$ cat config.mk
export PLATFORM = asap7
export DESIGN_NAME = apb_master_ctrl_param
export DESIGN_NICKNAME = d
export VERILOG_FILES = /design/src/rtl/apb_master_ctrl_param.sv
export SDC_FILE = /design/constraint.sdc
export NUM_CORES = 1
export LEC_CHECK = 0
export BUFFER_PORTS_ARGS = -buffer_cell BUFx2_ASAP7_75t_R
export CORE_UTILIZATION = 46
export CORNER = WC
export DETAILED_ROUTE_END_ITERATION = 10
export GPL_ROUTABILITY_DRIVEN = 0
export PLACE_DENSITY = 0.85
export SETUP_SLACK_MARGIN = 5.0
export SLEW_MARGIN = 20
export SYNTH_ARGS = -nofsm -noshare
export SYNTH_HDL_FRONTEND = slang
export SYNTH_SLANG_ARGS = --single-unit
export TNS_END_PERCENT = 100
$ cat constraint.sdc
# times in ps, capacitances in fF
create_clock -name Hclk -period 639 [get_ports Hclk]
set_input_delay 63.9 -clock Hclk [delete_from_list [all_inputs] [get_ports Hclk]]
set_output_delay 63.9 -clock Hclk [all_outputs]
set_load 3 [all_outputs]
$ cat src/rtl/apb_master_ctrl_param.sv
// ----------------------------------------------------------------------------
// apb_master_ctrl_param
//
// APB master controller for the AHB2APB bridge. Takes a decoded AHB-side
// request (address, direction, one-hot slave select) and runs the APB
// SETUP/ACCESS phases for it. Supports PREADY wait states and PSLVERR. A bad
// select or a slave error is reported to AHB as a two-cycle ERROR response.
//
// Optional feature (compile-time macro APB_TIMEOUT_EN):
//   When defined, an ACCESS phase that sees Pready=0 for MAX_WAIT cycles is
//   aborted and reported as an ERROR response. When undefined, ACCESS waits
//   for Pready indefinitely and MAX_WAIT is unused.
//
// Parameters:
//   ADDR_W   - address width (Haddr, Paddr)
//   DATA_W   - data width (Hwdata, Hrdata, Pwdata, Prdata)
//   NUM_SLV  - number of APB slaves (slv_sel, Pselx)
//   MAX_WAIT - ACCESS cycles with Pready=0 before abort (APB_TIMEOUT_EN only)
//
// Ports:
//   Hclk, Hreset        clock, asynchronous active-high reset
//   valid, Hwrite,
//   Haddr, slv_sel      AHB request, sampled when a transfer is accepted
//   Hwdata              write data, one cycle after the address is accepted
//   Hreadyout, Hresp,
//   Hrdata              AHB response
//   Pselx, Penable,
//   Pwrite, Paddr,
//   Pwdata              APB request
//   Prdata, Pready,
//   Pslverr             APB response (only looked at during ACCESS)
//
// Every output comes from a flop; there is no input-to-output combinational
// path.
// ----------------------------------------------------------------------------
module apb_master_ctrl_param #(
   parameter int ADDR_W   = 32,
   parameter int DATA_W   = 32,
   parameter int NUM_SLV  = 3,
   parameter int MAX_WAIT = 16
) (
   input  logic               Hclk,
   input  logic               Hreset,
   input  logic               valid,
   input  logic               Hwrite,
   input  logic [ADDR_W-1:0]  Haddr,
   input  logic [NUM_SLV-1:0] slv_sel,
   input  logic [DATA_W-1:0]  Hwdata,
   output logic               Hreadyout,
   output logic               Hresp,
   output logic [DATA_W-1:0]  Hrdata,
   output logic [NUM_SLV-1:0] Pselx,
   output logic               Penable,
   output logic               Pwrite,
   output logic [ADDR_W-1:0]  Paddr,
   output logic [DATA_W-1:0]  Pwdata,
   input  logic [DATA_W-1:0]  Prdata,
   input  logic               Pready,
   input  logic               Pslverr
);

   typedef enum logic [2:0] {
      IDLE   = 3'd0,
      WDATA  = 3'd1,
      SETUP  = 3'd2,
      ACCESS = 3'd3,
      ERR1   = 3'd4,
      ERR2   = 3'd5
   } state_t;

   state_t               state_r;
   state_t               next_state_s;
   logic                 accept_s;
   logic                 timeout_s;
   logic                 apb_next_s;
   logic [NUM_SLV-1:0]   sel_r;
   logic [NUM_SLV-1:0]   sel_next_s;

   // True when exactly one bit of v is set.
   function automatic logic is_onehot(input logic [NUM_SLV-1:0] v);
      logic seen;
      logic multi;
      seen  = 1'b0;
      multi = 1'b0;
      for (int i = 0; i < NUM_SLV; i++) begin
         if (v[i]) begin
            if (seen) begin
               multi = 1'b1;
            end else begin
               multi = multi;
            end
            seen = 1'b1;
         end else begin
            seen = seen;
         end
      end
      return seen & ~multi;
   endfunction

`ifdef APB_TIMEOUT_EN
   // Counter holds at most MAX_WAIT-1.
   localparam int CNT_W = (MAX_WAIT > 1) ? $clog2(MAX_WAIT) : 1;

   logic [CNT_W-1:0] wait_cnt_r;

   // Wait-state counter: cleared entering ACCESS, counts Pready=0 cycles.
   always_ff @(posedge Hclk or posedge Hreset) begin
      if (Hreset) begin
         wait_cnt_r <= {CNT_W{1'b0}};
      end else if (state_r == SETUP) begin
         wait_cnt_r <= {CNT_W{1'b0}};
      end else if ((state_r == ACCESS) && !Pready && !timeout_s) begin
         wait_cnt_r <= wait_cnt_r + 1'b1;
      end else begin
         wait_cnt_r <= wait_cnt_r;
      end
   end

   assign timeout_s = (wait_cnt_r == CNT_W'(MAX_WAIT - 1));
`else
   assign timeout_s = 1'b0;
`endif

   // Next-state decode and transfer acceptance.
   always_comb begin
      next_state_s = state_r;
      accept_s     = 1'b0;
      case (state_r)
         IDLE, ERR2: begin
            if (valid) begin
               accept_s = 1'b1;
               if (!is_onehot(slv_sel)) begin
                  next_state_s = ERR1;
               end else if (Hwrite) begin
                  next_state_s = WDATA;
               end else begin
                  next_state_s = SETUP;
               end
            end else begin
               next_state_s = IDLE;
            end
         end
         WDATA:  next_state_s = SETUP;
         SETUP:  next_state_s = ACCESS;
         ACCESS: begin
            // A Pready on the timeout edge still completes normally.
            if (Pready) begin
               if (Pslverr) begin
                  next_state_s = ERR1;
               end else begin
                  next_state_s = IDLE;
               end
            end else if (timeout_s) begin
               next_state_s = ERR1;
            end else begin
               next_state_s = ACCESS;
            end
         end
         ERR1:    next_state_s = ERR2;
         default: next_state_s = IDLE;
      endcase
   end

   assign sel_next_s = accept_s ? slv_sel : sel_r;
   assign apb_next_s = (next_state_s == SETUP) || (next_state_s == ACCESS);

   // State register.
   always_ff @(posedge Hclk or posedge Hreset) begin
      if (Hreset) begin
         state_r <= IDLE;
      end else begin
         state_r <= next_state_s;
      end
   end

   // Request capture: address, direction and select latched on acceptance.
   always_ff @(posedge Hclk or posedge Hreset) begin
      if (Hreset) begin
         sel_r  <= {NUM_SLV{1'b0}};
         Paddr  <= {ADDR_W{1'b0}};
         Pwrite <= 1'b0;
      end else if (accept_s) begin
         sel_r  <= slv_sel;
         Paddr  <= Haddr;
         Pwrite <= Hwrite;
      end else begin
         sel_r  <= sel_r;
         Paddr  <= Paddr;
         Pwrite <= Pwrite;
      end
   end

   // Write data arrives one cycle after the address and is held through APB.
   always_ff @(posedge Hclk or posedge Hreset) begin
      if (Hreset) begin
         Pwdata <= {DATA_W{1'b0}};
      end else if (state_r == WDATA) begin
         Pwdata <= Hwdata;
      end else begin
         Pwdata <= Pwdata;
      end
   end

   // Read data captured only on an error-free read completion.
   always_ff @(posedge Hclk or posedge Hreset) begin
      if (Hreset) begin
         Hrdata <= {DATA_W{1'b0}};
      end else if ((state_r == ACCESS) && Pready && !Pslverr && !Pwrite) begin
         Hrdata <= Prdata;
      end else begin
         Hrdata <= Hrdata;
      end
   end

   // Handshake outputs registered from the next state.
   always_ff @(posedge Hclk or posedge Hreset) begin
      if (Hreset) begin
         Hreadyout <= 1'b1;
         Hresp     <= 1'b0;
         Pselx     <= {NUM_SLV{1'b0}};
         Penable   <= 1'b0;
      end else begin
         Hreadyout <= (next_state_s == IDLE) || (next_state_s == ERR2);
         Hresp     <= (next_state_s == ERR1) || (next_state_s == ERR2);
         Pselx     <= apb_next_s ? sel_next_s : {NUM_SLV{1'b0}};
         Penable   <= (next_state_s == ACCESS);
      end
   end

endmodule
Word level (Yosys, flattened, before mapping)
Cells that the tools add are included.
{"block": "classes", "n_mux": 25, "n_bitwise": 2, "eq_ne": 9, "n_reduce_logical": 11}
{"op": "$mux 3", "count": 6}
{"op": "$mux 1", "count": 17}
{"op": "$pmux 3 s5", "count": 1}
{"op": "$eq 3x2->1 const B", "count": 4}
{"op": "$eq 3x3->1 const B", "count": 4}
{"op": "$logic_not 3->1", "count": 2}
{"op": "$eq 3x1->1 const B", "count": 1}
{"op": "$logic_and 1x1->1", "count": 3}
{"op": "$logic_or 1x1->1", "count": 3}
{"op": "$logic_not 1->1", "count": 2}
{"op": "$mux 2", "count": 1}
{"op": "$reduce_or 2->1", "count": 1}
{"op": "$and 1x1->1", "count": 1}
{"op": "$not 1->1", "count": 1}
{"block": "totals", "word_cells": 57, "register_bits": 109}

Longest topological paths before layout
Gate-level depths: netlist of run 1.
{"block": "logic_depth", "ltp_word": 18, "ltp_mapped": 6}

Worst setup path after synthesis of run 1
Ideal clock, no wire load.
{"block": "synth_timing", "path_type": "register to register", "from": "reg state_r[0]", "to": "reg Paddr[10]", "synth_period_minus_slack_ps": 372.5, "arrival_time_ps": 338.2, "n_path_buf": 1, "path_stages_with_launch": 6, "path_slack_ps": 266.5, "cell_sequence": "DFFASRHQNx1 XNOR2x1 NAND3x2 BUFx2 OR2x2 OA21x2"}
{"block": "synth_via", "elab_chain_len": 3, "word_cells_on_any_way": 4, "classes_between": "eq/ne (1); mux (1); reduce/logical (2)"}
{"item": "start: declaration", "line_no": "71", "source": "state_t state_r;"}
{"item": "start signal: assignment", "line_no": "172", "source": "state_r <= next_state_s;"}
{"item": "$eq 3x3->1 / $logic_not 3->1 (equally long branches)", "line_no": "128", "source": "case (state_r)"}
{"item": "$reduce_or 2->1 (*)", "line_no": "128"}
{"item": "$mux 1 (*)", "line_no": "128"}
{"item": "end signal: assignment", "line_no": "180", "source": "Paddr <= {ADDR_W{1'b0}};"}
{"item": "end signal: assignment", "line_no": "184", "source": "Paddr <= Haddr;"}
{"item": "end signal: assignment", "line_no": "188", "source": "Paddr <= Paddr;"}
{"item": "end: declaration", "line_no": "55", "source": "output logic [ADDR_W-1:0] Paddr,"}
Every way passes the cells marked *; elsewhere a longest branch is shown, timed or not.
A chain may end at the register's enable or synchronous reset.

==> impl_metrics.py, run 1 <==
metrics = {
    "power": {
        "p_comb_share_pct": 51.8,
        "power.density_nw_per_um2": 8550,
        "seqPwrFrac_pct": 38.2,
        "swShare_pct": 36.7,
        "power_switching_uw": 290,
        "p_leak_nw": 848,
        "power_frac_clock_pct": 10.0,
        "ir_drop_uv": 2060,
        "p_int_uw": 499,
    },
    "flow_run": {
        "cap_violations": 0,
    },
    "global_route": {
        "track_usage_pct": 8.70,
        "grt_max_degree": 63,
        "overflow": 0,
        "grt_pass1_vias": 4809,
        "grt_pass1_wl_mm": 2.33,
    },
    "yosys": {
        "netlist.area_leader.share_pct": 57.9,
        "synth_common_cells": "112 x INVx1, 108 x DFFASRHQNx1, 98 x OA21x2",
        "synth_most_common_cell": "INVx1",
        "netlist_top_cells_area": "DFFASRHQNx1 58%, OA21x2 14%, OR2x2 8.2%, INVx1 6.9%, OR3x1 4.1%",
        "ys.flop_type": "DFFASRHQNx1",
        "syn_area_per_cell_um2": 0.150,
        "ys_async_sr_fraction_pct": 100,
        "syn_area_um2": 70.7,
        "synth_top_cell_by_area": "DFFASRHQNx1",
        "netlist_instances": 471,
        "ys_ff_latch": 108,
        "seq_area_frac_synth_pct": 57.9,
        "ys_warn_count": 1,
        "synth_cell_types": 29,
    },
    "sta": {
        "drv_slew": 0,
        "setup_ws_ps": 176,
        "worst_clock_skew_ps": 6.34,
        "setup_tns_ps": 0,
        "grt_setup_unrepaired": "false",
        "setup_viol_count_final": 0,
        "tightest_slew_ps": 240,
        "whs_ps": 3.76,
        "timing_hold_violations_final": 0,
        "final.min_clock_period_ps": 463,
        "slew-limit-headroom_pct": 25.0,
        "clock.fmax_mhz": 2160,
        "period_share_pct": 72.4,
    },
    "finish": {
        "syn2layout_area_growth_pct": 30.8,
        "utilization_pct": 61.6,
        "drive_gt1_share_pct": 51.9,
        "fin_nets": 884,
        "layoutNonFillerInstCount": 874,
        "diodes": 0,
    },
    "routing": {
        "via_count": 5086,
        "drt-vias-per-instance": 5.82,
        "drtIter0Drc": 131,
        "wl_per_cell_um": 1.70,
        "drt_pre_antenna_iters": 4,
        "route.detailed.drc": 0,
        "dr_wl_m4_um": 203,
        "antenna_left": 0,
        "dr_wl_m3_um": 645,
        "wl_m2_um": 532,
        "wirelength_mm": 1.48,
    },
    "cts": {
        "htreeDepth": 3,
        "clock-root-buffer": "BUFx4",
        "cts_tree": "done",
        "clkSlewWorstSetupHoldPaths_ps": 43,
        "clock_path_buffers": 2,
        "insertion_delay_ps": 95,
        "clock-sinks": 108,
        "numCtsBuffers": 9,
    },
    "placed_design": {
        "port_buffers": 207,
        "pre_cts_ws_ps": 180,
        "dpl.hpwl_mm": 1.12,
        "dp.cells": 855,
    },
    "setup_path": {
        "crit_family": "simple AND/OR/NAND/NOR gates",
        "critical_path_class": "register to register",
        "crit_required_ps": 708,
        "arrival_ps": 532,
        "worstPathBufferInverterCount": 1,
        "critical_path_depth": 5,
        "crit_path_end_kind": "register",
        "cpMaxStageDelayCell": "DFFASRHQNx1",
        "crit_fanout": 32,
        "cp_common_cell": "AND3x1",
        "crit_chain": "XNOR2x1 -> AND3x1 -> BUFx3 -> AND3x1 -> OR3x1",
        "start_kind": "register",
        "cpPeakStageDelay_ps": 126,
        "reg2reg_depth": 5,
    },
    "floorplanning": {
        "die_h_um": 14.4,
        "placeableCoreArea_um2": 150,
        "num_io_pins": 208,
        "die_w_um": 14.4,
        "start_util_pct": 47.1,
        "rows": 45,
        "dieArea_um2": 207,
    },
    "run_status": {
        "status": "completed",
    },
    "worst_hold_path": {
        "hold_class": "input pin to asynchronous set/reset pin",
    },
}
## routing by layer
metal / track usage, % / vias up / part of all wire, %
M6: 0 / 0 / 0
M5: 4.40 / 0 / 6.9
M7: 0 / - / 0
M4: 4.38 / 112 / 14
M3: 15.1 / 387 / 43
M1: - / 1940 / -
M2: 19.6 / 2647 / 36
## sequential cells by signal, indices dropped and copies added, names as in the netlist, 2 cells and up
name	flops
Hrdata	32
Paddr	32
Pwdata	32
Pselx	3
sel_r	3
state_r	2
## placed cells by master (no fill, tap or decap), types with 2 or more instances in the layout
cell / Yosys / layout
OAI21x1: 2 / 2
TIEHIx1: 1 / 108
AO22x1: 3 / 3
OR3x1: 33 / 33
BUFx3: 4 / 2
INVx3: 0 / 2
OR2x2: 66 / 66
AND2x2: 3 / 3
OA21x2: 98 / 98
BUFx2: 10 / 215
AO21x1: 3 / 3
DFFASRHQNx1: 108 / 108
BUFx4: 0 / 9
INVx1: 112 / 111
AND3x1: 4 / 4
INVx4: 1 / 2
NAND2x1: 2 / 2
## stage by stage
step | area (µm²) | power, mW
final | 92.5 | 0.791
after global routing | 92.5 | 0.820
after CTS | 92.5 | 0.796
after detailed placement | 90.7 | 0.718
after global placement | 90.7 | 0.714
after floorplan | 75.4 | 0.612
## repair_timing
item / 4_1_cts / 5_1_grt
endpoints found under the hold margin: 6 / 0
resized for setup: 0 / 0
hold buffers: 3 / 0
setup buffers: 0 / 0
## worst reg2reg max path: stages (launching register included)
cell         delay [ps]
DFFASRHQNx1         126
XNOR2x1              60
AND3x1               79
BUFx3                90
AND3x1               57
OR3x1                27
## cell type report
class | count | area, µm²
fillers | 823 | 57.8
flip-flops and latches | 108 | 40.9
multi-input cells | 225 | 21.9
repair buffers | 214 | 15.6
inverters | 113 | 5.03
tie cells | 108 | 4.72
well taps | 90 | 2.62
clock buffers | 13 | 1.34
clock inverters | 3 | 0.248
## logic make-up (layout without fill, tap and decap cells)
kind of cell,count (synthesis),in the layout,share of synthesized area [%]
buf+inv,137,343,11.0
flops,108,108,57.9
xor+xnor,2,2,0.474
other cells,1,108,0.0619
compound gates,108,108,15.8
simple gates,115,115,14.7
## power by group through the flow
stage	clock (mW)	combinational, mW	sequential, mW
5_1_grt	0.0850	0.429	0.306
3_3_place_gp	0	0.408	0.306
4_1_cts	0.0808	0.412	0.303
2_1_floorplan	0	0.307	0.305
3_5_place_dp	0	0.410	0.308
6_report	0.0793	0.409	0.302
## path summary, 6_finish.rpt
check / start / to / slack, ps
hold / removal: Hreset / Pwdata[29] / 4
min in group Hclk: Pslverr / Hreadyout / 12
max in group asynchronous: Hreset / Pwdata[25] / 432
hold reg to reg: sel_r[0] / Pselx[0] / 102
setup reg to reg: Hresp / state_r[0] / 176
setup / recovery: Hresp / state_r[0] / 176
Note: power is estimated with default switching activity, not from simulation.
==> inputs of run 2 (changes only) <==
--- a/config.mk
+++ b/config.mk
@@ -6,11 +6,11 @@
 export NUM_CORES = 1
 export LEC_CHECK = 0
 export BUFFER_PORTS_ARGS = -buffer_cell BUFx2_ASAP7_75t_R
-export CORE_UTILIZATION = 46
+export CORE_UTILIZATION = 51
 export CORNER = WC
 export DETAILED_ROUTE_END_ITERATION = 10
 export GPL_ROUTABILITY_DRIVEN = 0
-export PLACE_DENSITY = 0.85
+export PLACE_DENSITY = 0.89
 export SETUP_SLACK_MARGIN = 5.0
 export SLEW_MARGIN = 20
 export SYNTH_ARGS = -nofsm -noshare
==> constraint.sdc (replaced) <==
# times in ps, capacitances in fF
create_clock -name Hclk -period 460 [get_ports Hclk]
set_input_delay 46 -clock Hclk [delete_from_list [all_inputs] [get_ports Hclk]]
set_output_delay 46 -clock Hclk [all_outputs]
set_load 3 [all_outputs]
==> run 2 against run 1 <==
Power grew 43%. First-iteration DRC count grew 0.76%. Setup slack lost 140 ps. Global-route usage grew 2.0 points. Die area shrank 8.5%. Sequential power grew 39%. Combinational power grew 44%. Critical path depth shrank 1. Final cell count grew 8.1%. Critical path type unchanged. Largest cell class unchanged. Largest power group unchanged.
==> impl_metrics.py, run 2 (synthesis results as in run 1) <==
metrics = {
    "run_status": {
        "status": "completed",
    },
    "routing": {
        "antenna_left": 0,
        "route.detailed.drc": 0,
        "dr_wl_m3_um": 801,
        "drt_pre_antenna_iters": 3,
        "wl_per_cell_um": 1.78,
        "wl_m2_um": 517,
        "drt-vias-per-instance": 6.05,
        "via_count": 5721,
        "wirelength_mm": 1.68,
        "drtIter0Drc": 132,
        "dr_wl_m4_um": 261,
    },
    "sta": {
        "period_share_pct": 92.4,
        "final.min_clock_period_ps": 425,
        "setup_viol_count_final": 0,
        "clock.fmax_mhz": 2350,
        "setup_ws_ps": 34.8,
        "drv_slew": 0,
        "slew-limit-headroom_pct": 28.7,
        "grt_setup_unrepaired": "false",
        "timing_hold_violations_final": 0,
        "setup_tns_ps": 0,
        "worst_clock_skew_ps": 7.44,
        "tightest_slew_ps": 228,
    },
    "finish": {
        "reg_top3": "Hrdata (32), Paddr (32), Pwdata (32)",
        "diodes": 0,
        "final_cell_mix": "282 x BUFx2, 111 x INVx1, 108 x DFFASRHQNx1, 108 x TIEHIx1, 98 x OA21x2",
        "final_common_cell": "BUFx2",
        "layoutNonFillerInstCount": 945,
        "drive_gt1_share_pct": 56.1,
        "fin_nets": 959,
        "syn2layout_area_growth_pct": 38.9,
        "utilization_pct": 72.2,
    },
    "cts": {
        "clkSlewWorstSetupHoldPaths_ps": 46,
        "ctsResizeCount": 0,
        "insertion_delay_ps": 96,
        "numCtsBuffers": 9,
        "clock_path_buffers": 2,
        "clock-sinks": 108,
        "cts_tree": "done",
        "htreeDepth": 3,
        "clock-root-buffer": "BUFx4",
    },
    "floorplanning": {
        "num_io_pins": 208,
        "rows": 43,
        "die_w_um": 13.8,
        "placeableCoreArea_um2": 136,
        "die_h_um": 13.8,
        "start_util_pct": 52.0,
        "dieArea_um2": 190,
    },
    "global_route": {
        "use_m4_pct": 5.12,
        "grt_pass1_vias": 5454,
        "use_m3_pct": 20.6,
        "use_m2_pct": 22.8,
        "track_usage_pct": 10.7,
        "globalRoute.busiestLayer": "M2",
        "grt_pass1_wl_mm": 2.65,
        "overflow": 0,
        "grt_max_degree": 64,
    },
    "placed_design": {
        "dpl.hpwl_mm": 1.19,
        "pre_cts_ws_ps": 47.5,
        "dp.cells": 856,
        "port_buffers": 207,
    },
    "worst_hold_path": {
        "hold_class": "input pin to register",
    },
    "power": {
        "p_leak_nw": 933,
        "power_mw": 1.13,
        "power.density_nw_per_um2": 11500,
        "ir_drop_uv": 5370,
    },
    "setup_path": {
        "crit_required_ps": 529,
        "crit_chain": "XNOR2x1 -> AND3x1 -> BUFx3 -> OA21x2",
        "crit_fanout": 29,
        "cpMaxStageDelayCell": "DFFASRHQNx1",
        "crit_family": "flip-flops",
        "worstPathBufferInverterCount": 1,
        "start_kind": "register",
        "critical_path_class": "register to register",
        "arrival_ps": 495,
        "cpPeakStageDelay_ps": 131,
        "crit_path_end_kind": "register",
    },
    "flow_run": {
        "cap_violations": 0,
    },
}
==> run 2: cell types whose count changed in the layout (fill, tap and decap cells not counted), sizes merged <==
| cell | change |
|---|---|
| BUF | +73 |
| INV | +2 |
==> run 2: cell type report <==
class | count | area [µm²]
sequential | 108 | 40.9
fill | 569 | 37.8
clock buffer | 11 | 1.30
multi-input combinational | 225 | 21.9
clock inverter | 5 | 0.408
tap | 86 | 2.51
tie | 108 | 4.72
inverter | 113 | 5.03
timing repair buffer | 289 | 21.4
==> run 2: tightest hold or removal path: stages <==
cell and delay (ps):
BUFx2 26, NAND3x2 28, OAI21x1 16, NOR2x1 13
==> run 2: path summary, 6_finish.rpt <==
| check | cells after the start | end | slack (ps) | startpoint |
|---|---|---|---|---|
| worst max-delay path | 4 | Paddr[16] | 35 | state_r[0] |
| worst min-delay path | 4 | Hreadyout | 6 | valid |
| worst max register to register | 4 | Paddr[16] | 35 | state_r[0] |
| worst min register to register | 2 | Pselx[2] | 102 | sel_r[2] |
| max in group asynchronous | 4 | Pwdata[6] | 270 | Hreset |
| min in group asynchronous | 3 | Hrdata[13] | 22 | Hreset |
==> run 2: layer usage <==
layer | up-vias | share of wire [%]
M1 | 2091 | -
M2 | 2971 | 31
M3 | 539 | 48
M4 | 120 | 16
M5 | 0 | 6.0
M6 | 0 | 0
M7 | - | 0
==> run 2: where the power goes <==
group | switching, mW | internal, mW | total (mW)
clock network | 0.0702 | 0.0447 | 0.115
registers | 0.0372 | 0.383 | 0.421
logic | 0.312 | 0.279 | 0.591
==> run 2: repair_timing <==
action | 4_1_cts | 5_1_grt
setup buffers | 0 | 0
hold endpoints to repair | 92 | 6
hold buffers | 67 | 6
==> run 2: per-stage QoR <==
step	hold WS, ps	cell area [µm²]
after floorplan	55.4	75.4
after global placement	90.2	91.2
after detailed placement	89.5	91.2
after CTS	0.412	97.8
after global routing	0.196	98.3
final	5.61	98.3
==> inputs of run 3 (changes only) <==
--- a/config.mk
+++ b/config.mk
@@ -6,11 +6,13 @@
 export NUM_CORES = 1
 export LEC_CHECK = 0
 export BUFFER_PORTS_ARGS = -buffer_cell BUFx2_ASAP7_75t_R
-export CORE_UTILIZATION = 51
+export CELL_PAD_IN_SITES_DETAIL_PLACEMENT = 1
+export CELL_PAD_IN_SITES_GLOBAL_PLACEMENT = 2
+export CORE_UTILIZATION = 32
 export CORNER = WC
 export DETAILED_ROUTE_END_ITERATION = 10
 export GPL_ROUTABILITY_DRIVEN = 0
-export PLACE_DENSITY = 0.89
+export PLACE_DENSITY = 0.88
 export SETUP_SLACK_MARGIN = 5.0
 export SLEW_MARGIN = 20
 export SYNTH_ARGS = -nofsm -noshare
==> constraint.sdc (replaced) <==
# times in ps, capacitances in fF
create_clock -name Hclk -period 460 [get_ports Hclk]
set_input_delay 46 -clock Hclk [delete_from_list [all_inputs] [get_ports Hclk]]
set_output_delay 46 -clock Hclk [all_outputs]
set_load 2 [all_outputs]
==> run 3 against run 2 <==
Clock-buffer cell count increased by 1. Register-to-register slack gained 20 ps. Cell area up 2.8%. Worst hold slack better by 0.31 ps. Clock power shrank 4%. Setup slack improved by 20 ps. Routed wire length up 8.1%. Final cell count rose by 5.4%. Combinational power down 6.6%. Critical endpoint is now Paddr[26].
==> impl_metrics.py, run 3 (synthesis results as in run 1) <==
metrics = {
    "worst_hold_path": {
        "hold_class": "input pin to register",
        "min_from": "Prdata[5]",
        "min_path_cells": 3,
        "hold_end": "Hrdata[5]",
    },
    "cts": {
        "numCtsBuffers": 9,
        "postCtsSetupBuffers": 0,
        "clock-root-buffer": "BUFx4",
        "cts_tree": "done",
        "htreeDepth": 3,
        "clkSlewWorstSetupHoldPaths_ps": 46,
        "insertion_delay_ps": 96,
        "clock_path_buffers": 2,
        "clock-sinks": 108,
    },
    "sta": {
        "worst_clock_skew_ps": 6.95,
        "setup_tns_ps": 0,
        "clock.fmax_mhz": 2470,
        "tightest_slew_ps": 203,
        "setup_ws_ps": 55.1,
        "slew-limit-headroom_pct": 36.6,
        "timing_hold_violations_final": 0,
        "period_share_pct": 88.0,
        "drv_slew": 0,
        "setup_viol_count_final": 0,
        "grt_setup_unrepaired": "false",
        "final.min_clock_period_ps": 405,
    },
    "setup_path": {
        "arrival_ps": 476,
        "reg2reg_to": "Paddr[26]",
        "crit_required_ps": 531,
        "start_kind": "register",
        "ff2ff_setup_slack_ps": 55,
        "critical_path_class": "register to register",
        "reg2reg_depth": 5,
        "crit_fanout": 23,
        "regToRegStartpoint": "state_r[0]",
        "crit_path_end_kind": "register",
    },
    "floorplanning": {
        "start_util_pct": 32.8,
        "die_h_um": 16.9,
        "rows": 54,
        "placeableCoreArea_um2": 216,
        "num_io_pins": 208,
        "dieArea_um2": 284,
        "die_w_um": 16.9,
    },
    "flow_run": {
        "cap_violations": 0,
    },
    "global_route": {
        "grt_pass1_vias": 5511,
        "track_usage_pct": 7.75,
        "grt_max_degree": 54,
        "overflow": 0,
        "grt_pass1_wl_mm": 2.80,
    },
    "finish": {
        "fin_nets": 989,
        "utilization_pct": 46.8,
        "final_cell_mix": "312 x BUFx2, 111 x INVx1, 108 x DFFASRHQNx1, 108 x TIEHIx1, 98 x OA21x2",
        "fill_cells": 1511,
        "reg_top3": "Hrdata (32), Paddr (32), Pwdata (32)",
        "layoutNonFillerInstCount": 996,
        "drive_gt1_share_pct": 57.5,
        "final_common_cell": "BUFx2",
        "syn2layout_area_growth_pct": 42.8,
        "diodes": 0,
    },
    "routing": {
        "dr_wl_m4_um": 189,
        "wl_m2_um": 666,
        "wirelength_mm": 1.82,
        "dr_wl_m3_um": 860,
        "wl_per_cell_um": 1.83,
        "drt_pre_antenna_iters": 3,
        "route.detailed.drc": 0,
        "antenna_left": 0,
        "drtIter0Drc": 77,
        "drt-vias-per-instance": 5.61,
        "via_count": 5584,
    },
    "power": {
        "power.density_nw_per_um2": 10700,
        "ir_drop_uv": 2170,
        "p_leak_nw": 969,
        "power_mw": 1.08,
    },
    "placed_design": {
        "port_buffers": 207,
        "dp.cells": 883,
        "dpl.hpwl_mm": 1.31,
        "pre_cts_ws_ps": 59.9,
    },
    "run_status": {
        "status": "completed",
    },
}
-- run 3: critical path, cell delays in order, from the launching register on --
cell,delay (ps)
DFFASRHQNx1,136
XNOR2x1,59
NAND3x2,59
BUFx6f,55
OR2x2,36
OA21x2,30
-- run 3: what timing repair did --
action,4_1_cts,5_1_grt
gates resized for setup,0,0
hold endpoints to repair,128,21
hold buffers,77,21
-- run 3: area by class of cell --
cell class                 instances  area [µm²]  share of cell area [%]
clock buffer                      12        1.24                    1.23
timing repair buffer             319        23.7                    23.5
clock inverter                     3       0.277                   0.274
tie                              108        4.72                    4.68
sequential                       108        40.9                    40.5
multi-input combinational        225        21.9                    21.7
inverter                         113        5.03                    4.98
tap                              108        3.15                    3.12
-- run 3: worst max-delay path by stage --
| stage | from | endpoint | slack (ps) | cells after the start |
|---|---|---|---|---|
| after floorplan | Hreset | Hreadyout | 84 | 1 |
| after CTS | state_r[0] | Paddr[27] | 53 | 5 |
| after global routing | state_r[0] | Paddr[31] | 38 | 5 |
| after detailed placement | state_r[0] | Paddr[31] | 60 | 5 |
| final | state_r[0] | Paddr[26] | 55 | 5 |
| after global placement | state_r[0] | Paddr[22] | 63 | 5 |
-- run 3: through the flow --
stage,hold WS (ps),area (µm²)
6_report,5.91,101
5_1_grt,0.317,101
4_1_cts,0.0843,99.5
3_5_place_dp,91.8,92.3
3_3_place_gp,90.8,92.3
2_1_floorplan,55.4,75.4
-- run 3: metal layers --
metal  part of all wire (%)  global-route usage (%)
M2                       37                    16.4
M3                       47                    15.0
M4                       10                    3.86
M5                      5.6                    2.93
M6                        0                       0
M7                        0                       0
-- run 3: power by group --
part | switching (mW) | internal, mW | total, mW
combinational | 0.270 | 0.282 | 0.552
clock | 0.0698 | 0.0397 | 0.110
sequential | 0.0339 | 0.384 | 0.418
